$ cat src/rtl/div_serial_if.sv
`default_nettype none
// ============================================================================
//  Module      : div_serial_if
//  Description : Request/response bundle for the serial divider.
//                master : drives start/sign/a/b, observes busy/done/results
//                slave  : the divider itself
//  Ports       : start, sign, a, b            (master -> slave)
//                busy, done, q, r,
//                div_by_zero, overflow        (slave -> master)
//  Revision    : 1.0  initial release
// ============================================================================
interface div_serial_if #(
  parameter int WIDTH = 8
);
  logic             start;
  logic             sign;
  logic [WIDTH-1:0] a;
  logic [WIDTH-1:0] b;
  logic             busy;
  logic             done;
  logic [WIDTH-1:0] q;
  logic [WIDTH-1:0] r;
  logic             div_by_zero;
  logic             overflow;

  modport master (
    output start, sign, a, b,
    input  busy, done, q, r, div_by_zero, overflow
  );

  modport slave (
    input  start, sign, a, b,
    output busy, done, q, r, div_by_zero, overflow
  );
endinterface
`default_nettype wire

$ cat src/rtl/div_serial.sv
`default_nettype none
// ============================================================================
//  Module      : div_serial
//  Description : Multi-cycle non-restoring radix-2 divider, a = b*q + r,
//                signed or unsigned per operation. One quotient bit per
//                clock followed by one restore/sign-fix cycle.
//  Ports       : clk  - clock, rising edge
//                rst  - synchronous active-high reset
//                bus  - div_serial_if.slave (start/sign/a/b in,
//                       busy/done/q/r/div_by_zero/overflow out)
//  Revision    : 1.0  initial release
// ============================================================================
module div_serial #(
  parameter int WIDTH = 8
) (
  input  logic        clk,
  input  logic        rst,
  div_serial_if.slave bus
);

  localparam int               C_CW  = $clog2(WIDTH + 1);
  localparam logic [WIDTH-1:0] C_MIN = {1'b1, {(WIDTH-1){1'b0}}};

  typedef enum logic [1:0] {
    S_IDLE = 2'd0,
    S_CALC = 2'd1,
    S_FIX  = 2'd2
  } state_t;

  state_t                  state_q, state_d;
  logic [C_CW-1:0]         cnt_q, cnt_d;
  logic signed [WIDTH:0]   p_q, p_d;        // partial remainder
  logic [WIDTH-1:0]        aq_q, aq_d;      // dividend out at MSB, quotient in at LSB
  logic [WIDTH-1:0]        d_q, d_d;        // divisor magnitude
  logic [WIDTH-1:0]        a_raw_q, a_raw_d;
  logic                    neg_quo_q, neg_quo_d;
  logic                    neg_rem_q, neg_rem_d;
  logic                    zero_pend_q, zero_pend_d;
  logic                    ovf_pend_q, ovf_pend_d;
  logic                    busy_q, busy_d;
  logic                    done_q, done_d;
  logic [WIDTH-1:0]        q_q, q_d;
  logic [WIDTH-1:0]        r_q, r_d;
  logic                    dz_q, dz_d;
  logic                    ovf_q, ovf_d;

  // Two extra bits so 2P+bit +/- D never wraps before the result is known
  // to fit back into WIDTH+1 bits.
  logic signed [WIDTH+1:0] p_shift;
  logic signed [WIDTH+1:0] d_ext;
  logic signed [WIDTH+1:0] p_step;
  logic [WIDTH-1:0]        rem_mag;
  logic [WIDTH-1:0]        quo_fix;
  logic [WIDTH-1:0]        rem_fix;

  always_comb begin
    state_d     = state_q;
    cnt_d       = cnt_q;
    p_d         = p_q;
    aq_d        = aq_q;
    d_d         = d_q;
    a_raw_d     = a_raw_q;
    neg_quo_d   = neg_quo_q;
    neg_rem_d   = neg_rem_q;
    zero_pend_d = zero_pend_q;
    ovf_pend_d  = ovf_pend_q;
    busy_d      = busy_q;
    done_d      = 1'b0;
    q_d         = q_q;
    r_d         = r_q;
    dz_d        = dz_q;
    ovf_d       = ovf_q;

    p_shift = {p_q, aq_q[WIDTH-1]};
    d_ext   = {2'b00, d_q};
    p_step  = p_q[WIDTH] ? (p_shift + d_ext) : (p_shift - d_ext);

    // Final remainder lies in [0, D), so WIDTH-bit modular add is exact.
    rem_mag = p_q[WIDTH] ? (p_q[WIDTH-1:0] + d_q) : p_q[WIDTH-1:0];
    quo_fix = neg_quo_q ? -aq_q : aq_q;
    rem_fix = neg_rem_q ? -rem_mag : rem_mag;

    case (state_q)
      S_IDLE: begin
        // The done cycle still belongs to the finishing operation.
        if (bus.start && !done_q) begin
          state_d     = S_CALC;
          busy_d      = 1'b1;
          cnt_d       = C_CW'(WIDTH - 1);
          p_d         = '0;
          aq_d        = (bus.sign && bus.a[WIDTH-1]) ? -bus.a : bus.a;
          d_d         = (bus.sign && bus.b[WIDTH-1]) ? -bus.b : bus.b;
          a_raw_d     = bus.a;
          neg_quo_d   = bus.sign && (bus.a[WIDTH-1] ^ bus.b[WIDTH-1]);
          neg_rem_d   = bus.sign && bus.a[WIDTH-1];
          zero_pend_d = (bus.b == '0);
          ovf_pend_d  = bus.sign && (bus.a == C_MIN) && (bus.b == '1);
          dz_d        = 1'b0;
          ovf_d       = 1'b0;
        end
      end

      S_CALC: begin
        p_d  = p_step[WIDTH:0];
        aq_d = {aq_q[WIDTH-2:0], ~p_step[WIDTH+1]};
        if (cnt_q == '0) begin
          state_d = S_FIX;
        end else begin
          cnt_d = cnt_q - C_CW'(1);
        end
      end

      S_FIX: begin
        state_d = S_IDLE;
        busy_d  = 1'b0;
        done_d  = 1'b1;
        if (zero_pend_q) begin
          q_d   = '1;
          r_d   = a_raw_q;
          dz_d  = 1'b1;
          ovf_d = 1'b0;
        end else if (ovf_pend_q) begin
          q_d   = C_MIN;
          r_d   = '0;
          dz_d  = 1'b0;
          ovf_d = 1'b1;
        end else begin
          q_d   = quo_fix;
          r_d   = rem_fix;
          dz_d  = 1'b0;
          ovf_d = 1'b0;
        end
      end

      default: state_d = S_IDLE;
    endcase
  end

  always_ff @(posedge clk) begin
    if (rst) begin
      state_q     <= S_IDLE;
      cnt_q       <= '0;
      p_q         <= '0;
      aq_q        <= '0;
      d_q         <= '0;
      a_raw_q     <= '0;
      neg_quo_q   <= 1'b0;
      neg_rem_q   <= 1'b0;
      zero_pend_q <= 1'b0;
      ovf_pend_q  <= 1'b0;
      busy_q      <= 1'b0;
      done_q      <= 1'b0;
      q_q         <= '0;
      r_q         <= '0;
      dz_q        <= 1'b0;
      ovf_q       <= 1'b0;
    end else begin
      state_q     <= state_d;
      cnt_q       <= cnt_d;
      p_q         <= p_d;
      aq_q        <= aq_d;
      d_q         <= d_d;
      a_raw_q     <= a_raw_d;
      neg_quo_q   <= neg_quo_d;
      neg_rem_q   <= neg_rem_d;
      zero_pend_q <= zero_pend_d;
      ovf_pend_q  <= ovf_pend_d;
      busy_q      <= busy_d;
      done_q      <= done_d;
      q_q         <= q_d;
      r_q         <= r_d;
      dz_q        <= dz_d;
      ovf_q       <= ovf_d;
    end
  end

  assign bus.busy        = busy_q;
  assign bus.done        = done_q;
  assign bus.q           = q_q;
  assign bus.r           = r_q;
  assign bus.div_by_zero = dz_q;
  assign bus.overflow    = ovf_q;

endmodule
`default_nettype wire

$ cat src/flat_wrapper.sv
// flat-port wrapper written by rule: the top's interface ports become plain ports
module div_serial_flat 
#(
  parameter int WIDTH = 8
)
  (clk, rst, bus_start, bus_sign, bus_a, bus_b, bus_busy, bus_done, bus_q, bus_r, bus_div_by_zero, bus_overflow);
  div_serial_if #(.WIDTH(WIDTH)) bus_i ();
  input  logic clk;
  input  logic rst;
  input wire logic [$bits(bus_i.start)-1:0] bus_start;
  input wire logic [$bits(bus_i.sign)-1:0] bus_sign;
  input wire logic [$bits(bus_i.a)-1:0] bus_a;
  input wire logic [$bits(bus_i.b)-1:0] bus_b;
  output wire logic [$bits(bus_i.busy)-1:0] bus_busy;
  output wire logic [$bits(bus_i.done)-1:0] bus_done;
  output wire logic [$bits(bus_i.q)-1:0] bus_q;
  output wire logic [$bits(bus_i.r)-1:0] bus_r;
  output wire logic [$bits(bus_i.div_by_zero)-1:0] bus_div_by_zero;
  output wire logic [$bits(bus_i.overflow)-1:0] bus_overflow;
  assign bus_i.start = bus_start;
  assign bus_i.sign = bus_sign;
  assign bus_i.a = bus_a;
  assign bus_i.b = bus_b;
  assign bus_busy = bus_i.busy;
  assign bus_done = bus_i.done;
  assign bus_q = bus_i.q;
  assign bus_r = bus_i.r;
  assign bus_div_by_zero = bus_i.div_by_zero;
  assign bus_overflow = bus_i.overflow;
  div_serial #(.WIDTH(WIDTH)) u_core (.clk(clk), .rst(rst), .bus(bus_i));
endmodule
$ cat config.mk
export PLATFORM = asap7
export DESIGN_NAME = div_serial_flat
export DESIGN_NICKNAME = d
export VERILOG_FILES = /design/src/rtl/div_serial_if.sv /design/src/rtl/div_serial.sv /design/src/flat_wrapper.sv
export SDC_FILE = /design/constraint.sdc
export NUM_CORES = 1
export LEC_CHECK = 0
export BUFFER_PORTS_ARGS = -buffer_cell BUFx2_ASAP7_75t_R
export CORE_MARGIN = 1.5
export CORE_UTILIZATION = 55
export CORNER = BC
export CTS_CLUSTER_SIZE = 8
export DETAILED_ROUTE_END_ITERATION = 16
export PLACE_DENSITY = 0.76
export SLEW_MARGIN = 30
export SYNTH_ARGS = -nofsm -noshare
export SYNTH_HDL_FRONTEND = slang
export SYNTH_SLANG_ARGS = --single-unit
export TNS_END_PERCENT = 5
$ cat constraint.sdc
# times in ps, capacitances in fF
create_clock -name clk -period 360 [get_ports clk]
set_clock_uncertainty 20 [all_clocks]
set_input_delay 108 -clock clk [delete_from_list [all_inputs] [get_ports clk]]
set_output_delay 108 -clock clk [all_outputs]
set_load 2 [all_outputs]
==> impl.org, run 1 <==
** Status
- Outcome :: finished, final reports clean

** Drt
- Vias per cell :: 7.855
- The detail route stage leaves a number of antenna-violating nets equal to 0.
- Total routed wirelength :: 1.460 mm
- Count of unresolved DRC violations after routing :: 0
- Violation count after the first detailed-routing iteration :: 163
- Dividing the detail-routed wire length by the instance count gives 2.209 um.
- The first detailed-routing pass ran for 4 iterations.
- The routed layout has 5192 vias.

** Worst setup path
- The endpoint identified for the worst register-to-register timing path is u_core.bus.r[6]$_SDFFE_PP0P_.
- Slack of the worst reg-to-reg path :: 37 ps
- In this run the worst path has a maximum fanout of 9.
- Worst Setup Start Kind :: flip-flop
- Combined buffer and inverter count along the critical path :: 1
- Data arrival, critical path :: 337 ps
- Crit path max-delay family :: compound AO/OA/AOI/OAI gates
- Data required, critical path :: 375 ps
- Slowest stage cell, crit path :: FAx1
- Reg2Reg Depth :: 9
- The startpoint identified for the worst register-to-register timing path is u_core.d_q[1]$_SDFFE_PP0P_.
- The worst setup path is captured at a flip-flop.
- Traced cell by cell, the critical path runs through INVx1 > FAx1 > AO31x2 > AO32x1 > AO21x1 > AO31x2 > AO21x1 > XNOR2x2 > OAI22x1.
- The critical path is of the flip-flop to flip-flop type.
- Crit path largest cell delay :: 64 ps

** Die
- Die width :: 14.21 um
- For this configuration, the core starts out at a cell density of 55.90%.
- The floorplan step set the die height to 14.21 um.
- Total die area :: 202.0 um^2
- Total core area :: 123.7 um^2
- Top-level I/O count :: 40
- The initialized floorplan defines 41 standard-cell rows.

** Finish
- Net count reported at finish :: 596
- Compared with the post-synthesis result, the final layout area differs by 8.178%.
- Count of fill cells added during filler insertion :: 627
- Ratio of cells with drive above 1 in the final layout :: 40.93%
- Antenna diode count :: 0
- Once layout is done, the placed cells without fillers occupy 74.82 um^2.

** GRT
- Via count of the first global-routing pass :: 4567
- Entering global routing, the biggest net connects 34 pins.
- Global routing finished with a remaining overflow of 0.
- First-pass GRT wire length :: 2.260 mm
- Across every metal layer, demand over resource in global routing totals 8.787%.

** CTS
- After clock tree synthesis, the setup repair step added 0 buffers.
- CTS placed an instance of BUFx4 at the clock tree root.
- Number of H-tree branching levels :: 3
- Clock buffer depth :: 2
- After clock tree synthesis, the repair step resized 0 gates.
- CTS Hold Bufs :: 0
- Number of clock sinks :: 63
- Counting the buffers created by CTS gives 9.
- TritonCTS built the clock tree.
- After clock tree synthesis, the clock-pin slew on the worst setup and hold paths is 18 ps.
- Clock network latency to the later pin of the worst-skew pair :: 48 ps

** Timing
- Headroom to the max-slew limit came out at 70.20%.
- The max-slew violation count is 0.
- For the pin with the worst max-slew slack, the measured transition is 95.36 ps.
- Minimum period implied by the final worst setup slack :: 322.6 ps
- Unrepaired setup endpoints after global routing :: false
- For this run, the top clock speed supported by timing is 3100 MHz.
- In the finished design, the share of the clock period the worst path needs comes to 89.62%.
- Setup violations remaining at the end of the flow were counted as 0.
- Aggregate negative setup slack :: 0 ps
- The final number of hold-violating endpoints was 0.

** Synthesis
- Largest area contributor in the synthesized netlist :: DFFHQNx1
- The synthesized design devotes to its leading area cell type 26.56% of total area.
- For this run, the number of Yosys warnings is 1.
- Synth top cells by count :: 63 x DFFHQNx1, 48 x INVx1, 38 x OA211x2, 35 x AO21x1, 34 x NAND2x1
- Sequential fraction of the synthesis area :: 26.56%
- In this run the cell area of the synthesized design comes to 69.17 um^2.
- Number of nets in the synthesized netlist :: 572
- Among all cell types in the netlist, the one instantiated most often is DFFHQNx1.
- In the synthesized netlist the dominant register cell turns out to be DFFHQNx1.
- Cells taking the most area after synthesis :: DFFHQNx1 27%, OA211x2 6.4%, XNOR2x2 6.3%
- After synthesis, the share of flip-flops with an asynchronous set or reset is 0%.
- Counting every instance in the synthesized netlist gives 550.
- Synthesis inferred 63 register bits.
- The number of different library cells used by synthesis comes to 45.
- Post-Syn Area per Cell :: 0.1258 um^2

** Power
- Dividing total power by cell area gives a power density of 13730 nW/um^2.
- Summed over all cells, the static leakage comes to 49.79 nW.
- IR drop worst, VDD :: 9586 uV

** Job
- Count of max-cap constraint violations :: 0

** Worst hold path
- Counting instances, the worst hold path has a depth of 1.
- Worst hold-check path type :: flip-flop to flip-flop
- Launch point of the worst hold path :: u_core.bus.q[7]$_SDFFE_PP0P_
- The path with the worst hold slack has its endpoint at u_core.bus.q[7]$_SDFFE_PP0P_.

** Place
- Detailed placement finished with a half-perimeter wire length of 1.095 mm.
- Post-placement cell area :: 72.27 um^2
- Buffers placed on the I/O ports in this run total 39.
- Routability-driven placement finished with a final weighted congestion of 0.5616.
## where the power goes
group | internal [W] | switching (W) | leakage, nW
logic | 0.000196 | 0.000194 | 37.2
registers | 0.000302 | 0.0000431 | 10.3
clock network | 0.000177 | 0.000115 | 2.28
total | 0.000675 | 0.000352 | 49.8
## metrics by stage
step | power [W] | std cells | utilization (%) | hold slack (ps) | worst slack, ps
floorplan | 0.0007054 | 550 | - | 19.04 | 49.83
global placement | 0.0007370 | 645 | 58.41 | 20.68 | 45.58
detailed placement | 0.0007417 | 645 | 58.41 | 20.15 | 41.76
CTS | 0.001024 | 661 | 60.47 | 20.84 | 39.24
global route | 0.001050 | 661 | 60.47 | 21.44 | 28.75
finish | 0.001027 | 661 | 60.47 | 20.62 | 37.38
## cell usage in the layout (no fill, tap or decap), types with 2 or more instances in the layout
| cell type | synthesis | layout |
|---|---|---|
| AND3x1 | 23 | 23 |
| OR5x1 | 2 | 2 |
| AOI21x1 | 9 | 9 |
| OAI22x1 | 7 | 7 |
| AO32x1 | 9 | 9 |
| AOI22x1 | 3 | 3 |
| OA21x2 | 21 | 21 |
| OAI21x1 | 15 | 15 |
| AO221x1 | 5 | 5 |
| BUFx3 | 5 | 12 |
| AO31x2 | 5 | 5 |
| OR4x1 | 5 | 5 |
| INVx2 | 2 | 2 |
| AOI211x1 | 5 | 5 |
| NAND2x1 | 34 | 34 |
| OR3x1 | 32 | 32 |
| AND5x1 | 4 | 4 |
| AO221x2 | 2 | 2 |
| AO21x1 | 35 | 35 |
| XNOR2x2 | 27 | 27 |
| BUFx4 | 0 | 9 |
| FAx1 | 2 | 2 |
| BUFx24 | 0 | 2 |
| BUFx12 | 0 | 2 |
| AND2x2 | 29 | 29 |
| NOR2x1 | 22 | 22 |
| NAND3x1 | 4 | 4 |
| OA22x2 | 7 | 7 |
| DFFHQNx1 | 63 | 63 |
| AND4x1 | 5 | 5 |
| OR2x2 | 12 | 12 |
| BUFx2 | 28 | 39 |
| INVx1 | 48 | 48 |
| AO22x1 | 5 | 5 |
| XOR2x2 | 14 | 14 |
| OA211x2 | 38 | 38 |
| AOI221x1 | 3 | 3 |
| MAJx2 | 6 | 6 |
## routing by layer
layer  vias to the layer above  wire length, um  global-route usage, %
M7                           -                0                      0
M4                          27              141                  2.334
M5                           0               26                  1.922
M6                           0                0                      0
M2                        2869              585                  21.40
M3                         291              707                  17.10
M1                        2005                -                      -
## area by class of cell
cell class | instances | area (um^2) | share of cell area (%)
tap | 82 | 2.391 | 3.196
timing repair buffer | 52 | 4.039 | 5.398
sequential | 63 | 18.37 | 24.55
clock buffer | 13 | 2.260 | 3.020
clock inverter | 3 | 0.2916 | 0.3897
inverter | 50 | 2.216 | 2.962
multi-input combinational | 398 | 45.26 | 60.48
## sequential cells by signal, summed over array words and instances (netlist names)
| signal | count |
|---|---|
| u_core.bus.r | 8 |
| u_core.d_q | 8 |
| u_core.bus.overflow | 1 |
| u_core.cnt_q | 4 |
| u_core.neg_quo_q | 1 |
| u_core.zero_pend_q | 1 |
| u_core.bus.q | 8 |
| u_core.neg_rem_q | 1 |
| u_core.bus.done | 1 |
| u_core.a_raw_q | 8 |
| u_core.bus.busy | 1 |
| u_core.state_q | 2 |
| u_core.bus.div_by_zero | 1 |
| u_core.ovf_pend_q | 1 |
| u_core.p_q | 9 |
| u_core.aq_q | 8 |
## how the worst max path moves through the flow
stage / startpoint / end / slack [ps] / cells after the start
finish: u_core.d_q[1]$_SDFFE_PP0P_ / u_core.bus.r[6]$_SDFFE_PP0P_ / 37 / 9
global route: u_core.d_q[1]$_SDFFE_PP0P_ / u_core.bus.r[6]$_SDFFE_PP0P_ / 29 / 9
CTS: u_core.d_q[1]$_SDFFE_PP0P_ / u_core.bus.r[6]$_SDFFE_PP0P_ / 39 / 9
detailed placement: u_core.d_q[1]$_SDFFE_PP0P_ / u_core.bus.r[7]$_SDFFE_PP0P_ / 42 / 9
global placement: u_core.d_q[1]$_SDFFE_PP0P_ / u_core.bus.r[7]$_SDFFE_PP0P_ / 46 / 9
floorplan: u_core.d_q[0]$_SDFFE_PP0P_ / u_core.bus.r[7]$_SDFFE_PP0P_ / 50 / 10
## kinds of logic after synthesis
family | share of synthesized area [%]
flops | 26.56
fa+ha+maj | 1.728
xor+xnor | 9.760
compound gates | 30.44
simple gates | 23.50
buf+inv | 8.010
No activity file was read; power rests on OpenSTA's default activity.
==> run 2, diff against run 1 <==
PLACE_DENSITY = 0.79   (was 0.76)
clock period = 281 ps   (was 360 ps; I/O delays follow)
==> run 2 against run 1 <==
Against the previous run:
- wire length is 2.1% higher
- global-route usage is 0.35 points higher
- first-iteration DRC count is 16% higher
- register-to-register slack worse by 33 ps
- hold slack better by 0.17 ps
- cell count is 5.6% higher
- non-clock buffer count is 37 higher
- fmax is 17% higher
- via count is 4.4% higher
- die area stayed put
- clock-buffer cell count is 1 higher
- largest power group unchanged
==> impl.org, run 2 (same netlist as run 1, synthesis figures left out) <==
** Status
- The flow ran to the end, and the final reports show no timing, DRC or antenna violations.

** Worst setup path
- STA puts the critical path data arrival time at 295 ps.
- Critical path endpoint category :: flip-flop
- Worst Setup Start Kind :: flip-flop
- Along the worst path, the maximum fanout reaches 8.
- Data required, critical path :: 300 ps
- Critical path start-end classification :: flip-flop to flip-flop

** Finish
- Net count reported at finish :: 633
- The library cell used most frequently in the layout, excluding fill and tap cells, is DFFHQNx1.
- Cells fill 63.00% of the core in the end.
- Top register by number of flip-flops :: u_core.p_q
- Ratio of cells with drive above 1 in the final layout :: 44.97%
- Top library cells by usage in the layout, fill and taps aside :: 62 x DFFHQNx1, 48 x INVx1, 45 x BUFx3
- The register with the most flip-flops in the layout has 9 of them.
- Fill cells in the final layout number 641.
- Area added between synthesis and finish :: 12.71%
- Antenna diode count :: 0

** Timing
- Count of endpoints failing hold in the final timing report :: 0
- Transition time of the tightest slew-check pin :: 71.69 ps
- After layout, the worst path uses 98.45% of the clock period.
- # setup viols final :: 0
- Aggregate negative setup slack :: 0 ps
- Setup repair after global routing could not meet its margin everywhere.
- Headroom to the max-slew limit :: 77.60%
- Minimum period implied by the final worst setup slack :: 276.6 ps
- The max-slew violation count was 0.
- For this run, the top clock speed supported by timing is 3615 MHz.

** Die
- 40 I/O pins were placed.
- The floorplan has 41 rows.
- Measured along the y axis, the die boundary spans 14.21 um.
- Total core area :: 123.7 um^2
- The die is 14.21 um wide.
- Effective utilization at floorplan :: 55.90%
- The die covers 202.0 um^2.

** GRT
- Global routing used 9.133% of the available tracks across all layers.
- Entering global routing, the biggest net connects 37 pins.
- First-pass GRT wire length :: 2.355 mm
- The via count of the first global-routing pass came to 4825.
- Total overflow reported by the global router :: 0

** Power
- IR analysis of the VDD net gives a maximum drop of 8019 uV.
- In this run the static leakage power is 53.95 nW.
- In this run the power spent charging and discharging nets is 0.0004491 W.
- The internal power of the cells totals 0.0008528 W.
- In this run switching power makes up 34.49% of total power.
- Power spread over the standard cell area amounts to 16700 nW/um^2.
- Clock group share of total power :: 24.1%
- Combinational Power Share :: 43.1%
- The share of total power dissipated in sequential elements is 32.8%.

** Place
- Buffers placed on the I/O ports in this run total 39.
- After legalization and detailed placement, the total HPWL measured 1.152 mm.
- Routability congestion estimate from global placement :: 0.5887

** Drt
- Residual antenna-violating net count after detailed routing :: 0
- Violation count after the first detailed-routing iteration :: 189
- Number of detailed-routing iterations run before antenna repair :: 4
- Count of unresolved DRC violations after routing :: 0
- Detailed-route wire length per cell :: 2.136 um
- Vias per cell :: 7.762
- Number of vias after detailed routing :: 5418
- The routed design has 1.491 mm of wire.

** Worst hold path
- The worst hold path belongs to the class flip-flop to flip-flop.

** CTS
- The clock reaches the later pin of the worst-skew pair after 48 ps.
- Clock slew at reported path FFs :: 16 ps
- No sink is reached through more buffers than the 2 on the longest clock path.
- Number of H-tree branching levels :: 3
- In this run the clock root is driven by a BUFx4.
- Counting every sink on the clock net gives 63.
- TritonCTS clock tree :: done
- Cts bufs inserted :: 9
- CTS Hold Bufs :: 0
- Gates resized during post-CTS repair numbered 0.

** Job
- Count of max-cap constraint violations :: 0
==> run 2: changes by cell type in the layout (fill, tap and decap cells not counted), sizes merged <==
cell / before / now
BUF: 65 / 103
INV: 53 / 52
==> run 2: timing repair <==
| item | CTS | global route |
|---|---|---|
| pin swaps | 1 | 7 |
| setup endpoints to repair | 3 | 4 |
| setup buffers | 1 | 3 |
==> run 2: power by group through the flow <==
stage / Combinational, W / Clock [W] / Sequential (W)
final: 0.000561 / 0.000314 / 0.000427
after global routing: 0.000580 / 0.000326 / 0.000429
after CTS: 0.000553 / 0.000315 / 0.000427
after detailed placement: 0.000550 / 0 / 0.000439
after global placement: 0.000543 / 0 / 0.000438
after floorplan: 0.000481 / 0 / 0.000424
==> run 2: layout make-up <==
cell class / instances / area (um^2) / share of cell area (%)
clock buffer: 14 / 1.939 / 2.487
clock inverter: 2 / 0.1895 / 0.2431
inverter: 50 / 2.216 / 2.843
multi-input combinational: 398 / 45.33 / 58.14
sequential: 63 / 18.39 / 23.58
tap: 82 / 2.391 / 3.067
timing repair buffer: 89 / 7.509 / 9.632
==> run 2: critical path: stages, from the launching register on <==
cell and delay, ps:
DFFHQNx2 49, BUFx6f 20, OAI22x1 13, AO221x2 26, AO222x2 23, AND4x1 30
NOR2x1 17, OR4x1 27, OA211x2 29, NAND3x1 13
==> run 2: final timing paths <==
kind	start	endpoint	slack, ps	cells after the start
max	u_core.d_q[0]$_SDFFE_PP0P_	u_core.bus.r[7]$_SDFFE_PP0P_	4	9
min reg2reg	u_core.bus.q[5]$_SDFFE_PP0P_	u_core.bus.q[5]$_SDFFE_PP0P_	21	1
min	u_core.bus.q[5]$_SDFFE_PP0P_	u_core.bus.q[5]$_SDFFE_PP0P_	21	1
max reg2reg	u_core.d_q[0]$_SDFFE_PP0P_	u_core.bus.r[7]$_SDFFE_PP0P_	4	9
==> run 2: through the flow <==
step | cell area (um^2) | instances | total power, W | setup slack, ps | hold slack [ps]
detailed placement | 75.48 | 678 | 0.0009886 | -3.759 | 20.89
global placement | 75.48 | 678 | 0.0009814 | -1.077 | 20.38
finish | 77.96 | 698 | 0.001302 | 4.357 | 20.79
floorplan | 69.31 | 550 | 0.0009051 | -18.47 | 19.04
CTS | 77.70 | 695 | 0.001294 | 1.251 | 21.25
global route | 77.96 | 698 | 0.001335 | -0.1757 | 22.18
==> run 2: routing by layer <==
| layer | track usage, % | routed length, um | up-vias |
|---|---|---|---|
| M1 | - | - | 2080 |
| M2 | 21.41 | 560 | 2924 |
| M3 | 18.37 | 729 | 368 |
| M4 | 2.713 | 172 | 46 |
| M5 | 1.839 | 29 | 0 |
| M6 | 0 | 0 | 0 |
| M7 | 0 | 0 | - |
==> run 3, diff against run 2 <==
RECOVER_POWER = 50   (was default)
==> run 3 against run 2 <==
Against the previous run:
- cell count unchanged
- clock power about the same
- final area down 0.11%
- combinational power is essentially flat
- non-clock buffer count did not move
- sequential share of layout area about the same
- register-to-register slack is essentially flat
- largest cell class unchanged
==> impl.org, run 3 (same netlist as run 1, synthesis figures left out) <==
** Finish
- The register with the most flip-flops in the layout has 9 of them.
- Ranked by flip-flop count, first place goes to u_core.p_q.
- Summing all multi-input logic gate instances after layout gives 45.33 um^2.
- Storage element area :: 18.39 um^2
- Area added between synthesis and finish :: 12.58%
- Antenna diode count :: 0
- Ratio of cells with drive above 1 in the final layout :: 44.97%
- Leaving out fill and tap cells, the most frequent cells in the layout are 62 x DFFHQNx1, 48 x INVx1, 45 x BUFx2.
- Summed area of non-filler cells in the final layout :: 77.87 um^2
- Net count reported at finish :: 633
- Counting the fill cells in the layout gives 643.
- The library cell used most frequently in the layout, excluding fill and tap cells, is DFFHQNx1.

** Die
- Vertical die dimension :: 14.21 um
- # rows :: 41
- Total die area :: 202.0 um^2
- Effective utilization at floorplan :: 55.90%
- Total core area :: 123.7 um^2
- The die is 14.21 um wide.
- For this design the top-level I/O count stands at 40.

** CTS
- In this run, post-CTS hold repair placed 0 buffers.
- The clock passes through at most 2 buffers.
- Buffers inserted during clock tree synthesis total 9.
- TritonCTS built the clock tree.
- Clock network latency to the later pin of the worst-skew pair :: 48 ps
- After clock tree synthesis, the clock-pin slew on the worst setup and hold paths is 16 ps.
- CTS built an H-tree with a depth of 3.
- Clock tree synthesis selected as its root buffer the cell BUFx4.
- Clock tree synthesis found a total of 63 sinks.

** Drt
- Number of detailed-routing iterations run before antenna repair :: 4
- In the routed design, unresolved DRC markers number 0.
- The detailed router finished its first iteration with 177 violations.
- Detailed-route wire length per cell :: 2.135 um
- In this run the remaining antenna-violating nets after routing total 0.
- The routed layout has 5436 vias.
- Vias per cell :: 7.788
- Summed over all layers, the routed wires come to 1.490 mm.

** Worst setup path
- The setup path with the least slack is of type flip-flop to flip-flop.
- At the worst endpoint, the required time is 307 ps.
- The worst setup path is captured at a flip-flop.
- The number of cells on the worst reg-to-reg path is 9.
- STA puts the critical path data arrival time at 302 ps.
- STA classifies the critical path startpoint as a flip-flop.
- CP Max Fanout :: 8

** GRT
- The first global-routing pass estimated 2.355 mm of wire.
- Via count of the first global-routing pass :: 4825
- Across every metal layer, demand over resource in global routing totals 9.133%.
- Maximum number of pins on one net before global-route repair :: 37
- The total overflow left after global routing is 0.

** Timing
- Count of endpoints failing hold in the final timing report :: 0
- Maximum achievable frequency :: 3621 MHz
- Number of pins exceeding their max-slew limit in the final report :: 0
- # setup viols final :: 0
- PnR worst setup slack :: 4.866 ps
- Final Cycle Share :: 98.27%
- Subtracting the final worst setup slack from the clock period gives 276.1 ps.
- For the pin with the worst max-slew slack, the measured transition is 81.01 ps.
- The worst pin sits at a relative slew slack of 74.69%.
- Setup repair after global routing could not meet its margin everywhere.

** Power
- Per report_power, the clock group accounts for 24.1% of the total.
- Dividing total power by cell area gives a power density of 16700 nW/um^2.
- Summed over all nets, the switching power comes to 0.0004486 W.
- VDD sags by at most 8026 uV.
- Switching share of power :: 34.50%
- Internal power component :: 0.0008515 W
- Total leakage power :: 53.80 nW
- Reg power frac :: 32.9%
- Combinational logic burns 43.0% of the power.

** Place
- Port buffering added 39 buffers.
- Routability congestion estimate from global placement :: 0.5887
- Post-placement cell area :: 75.48 um^2
- Total half-perimeter wirelength after legalization and detailed placement :: 1.152 mm
- Worst setup slack before clock tree synthesis :: -3.759 ps

** Worst hold path
- Worst hold-check path type :: flip-flop to flip-flop
- Along the worst hold path, the cell count comes to 1.

** Status
- The run finished with clean final reports.

** Job
- The tool flagged a number of max-cap violations equal to 0.
[run 3: cell count changes in the layout (fill, tap and decap cells not counted)]
cell / delta
BUFx3: -6
BUFx2: +6
[run 3: repair_timing]
action,4_1_cts,5_1_grt
pin swaps,1,7
hold endpoints to repair,0,0
setup endpoints to repair,3,4
resized for setup,0,0
setup buffers,1,3
[run 3: metal layers]
layer / track usage [%] / wire, um
M3: 18.37 / 733
M4: 2.713 / 166
M2: 21.41 / 562
M7: 0 / 0
M5: 1.839 / 28
M6: 0 / 0
[run 3: path summary, 6_finish.rpt]
check                               start                      endpoint  slack, ps
max            u_core.d_q[0]$_SDFFE_PP0P_    u_core.p_q[8]$_SDFFE_PP0P_          5
min          u_core.bus.q[5]$_SDFFE_PP0P_  u_core.bus.q[5]$_SDFFE_PP0P_         21
max reg2reg    u_core.d_q[0]$_SDFFE_PP0P_    u_core.p_q[8]$_SDFFE_PP0P_          5
min reg2reg  u_core.bus.q[5]$_SDFFE_PP0P_  u_core.bus.q[5]$_SDFFE_PP0P_         21
[run 3: power groups by stage]
stage	logic [W]	registers, W	clock network [W]
after global placement	0.000543	0.000438	0
after global routing	0.000579	0.000429	0.000326
final	0.000560	0.000427	0.000313
after CTS	0.000553	0.000427	0.000315
after floorplan	0.000481	0.000424	0
after detailed placement	0.000550	0.000439	0
[run 3: metrics by stage]
stage | setup TNS, ps | total power, W | hold WS (ps) | utilization, % | cells
final | 0 | 0.001300 | 20.82 | 62.93 | 698
after global placement | -1.077 | 0.0009814 | 20.38 | 61.00 | 678
after detailed placement | -6.198 | 0.0009886 | 20.89 | 61.00 | 678
after global routing | -0.2613 | 0.001334 | 22.18 | 62.93 | 698
after floorplan | -49.90 | 0.0009051 | 19.04 | - | 550
after CTS | 0 | 0.001294 | 21.25 | 62.79 | 695
[run 3: area by class of cell]
cell class	instances	share of cell area, %
Timing Repair Buffer	89	9.530
Clock inverter	2	0.2434
Clock buffer	14	2.490
Inverter	50	2.846
Sequential cell	63	23.61
Tap cell	82	3.071
Multi-Input combinational cell	398	58.21
[run 3: critical path, cell delays in order (launching register included)]
cell and delay (ps):
DFFHQNx2 48, BUFx6f 19, AND5x2 25, AO21x1 16
XNOR2x2 31, XNOR2x1 22, AND2x2 18, OA211x2 27
OA211x2 23, AO221x2 25
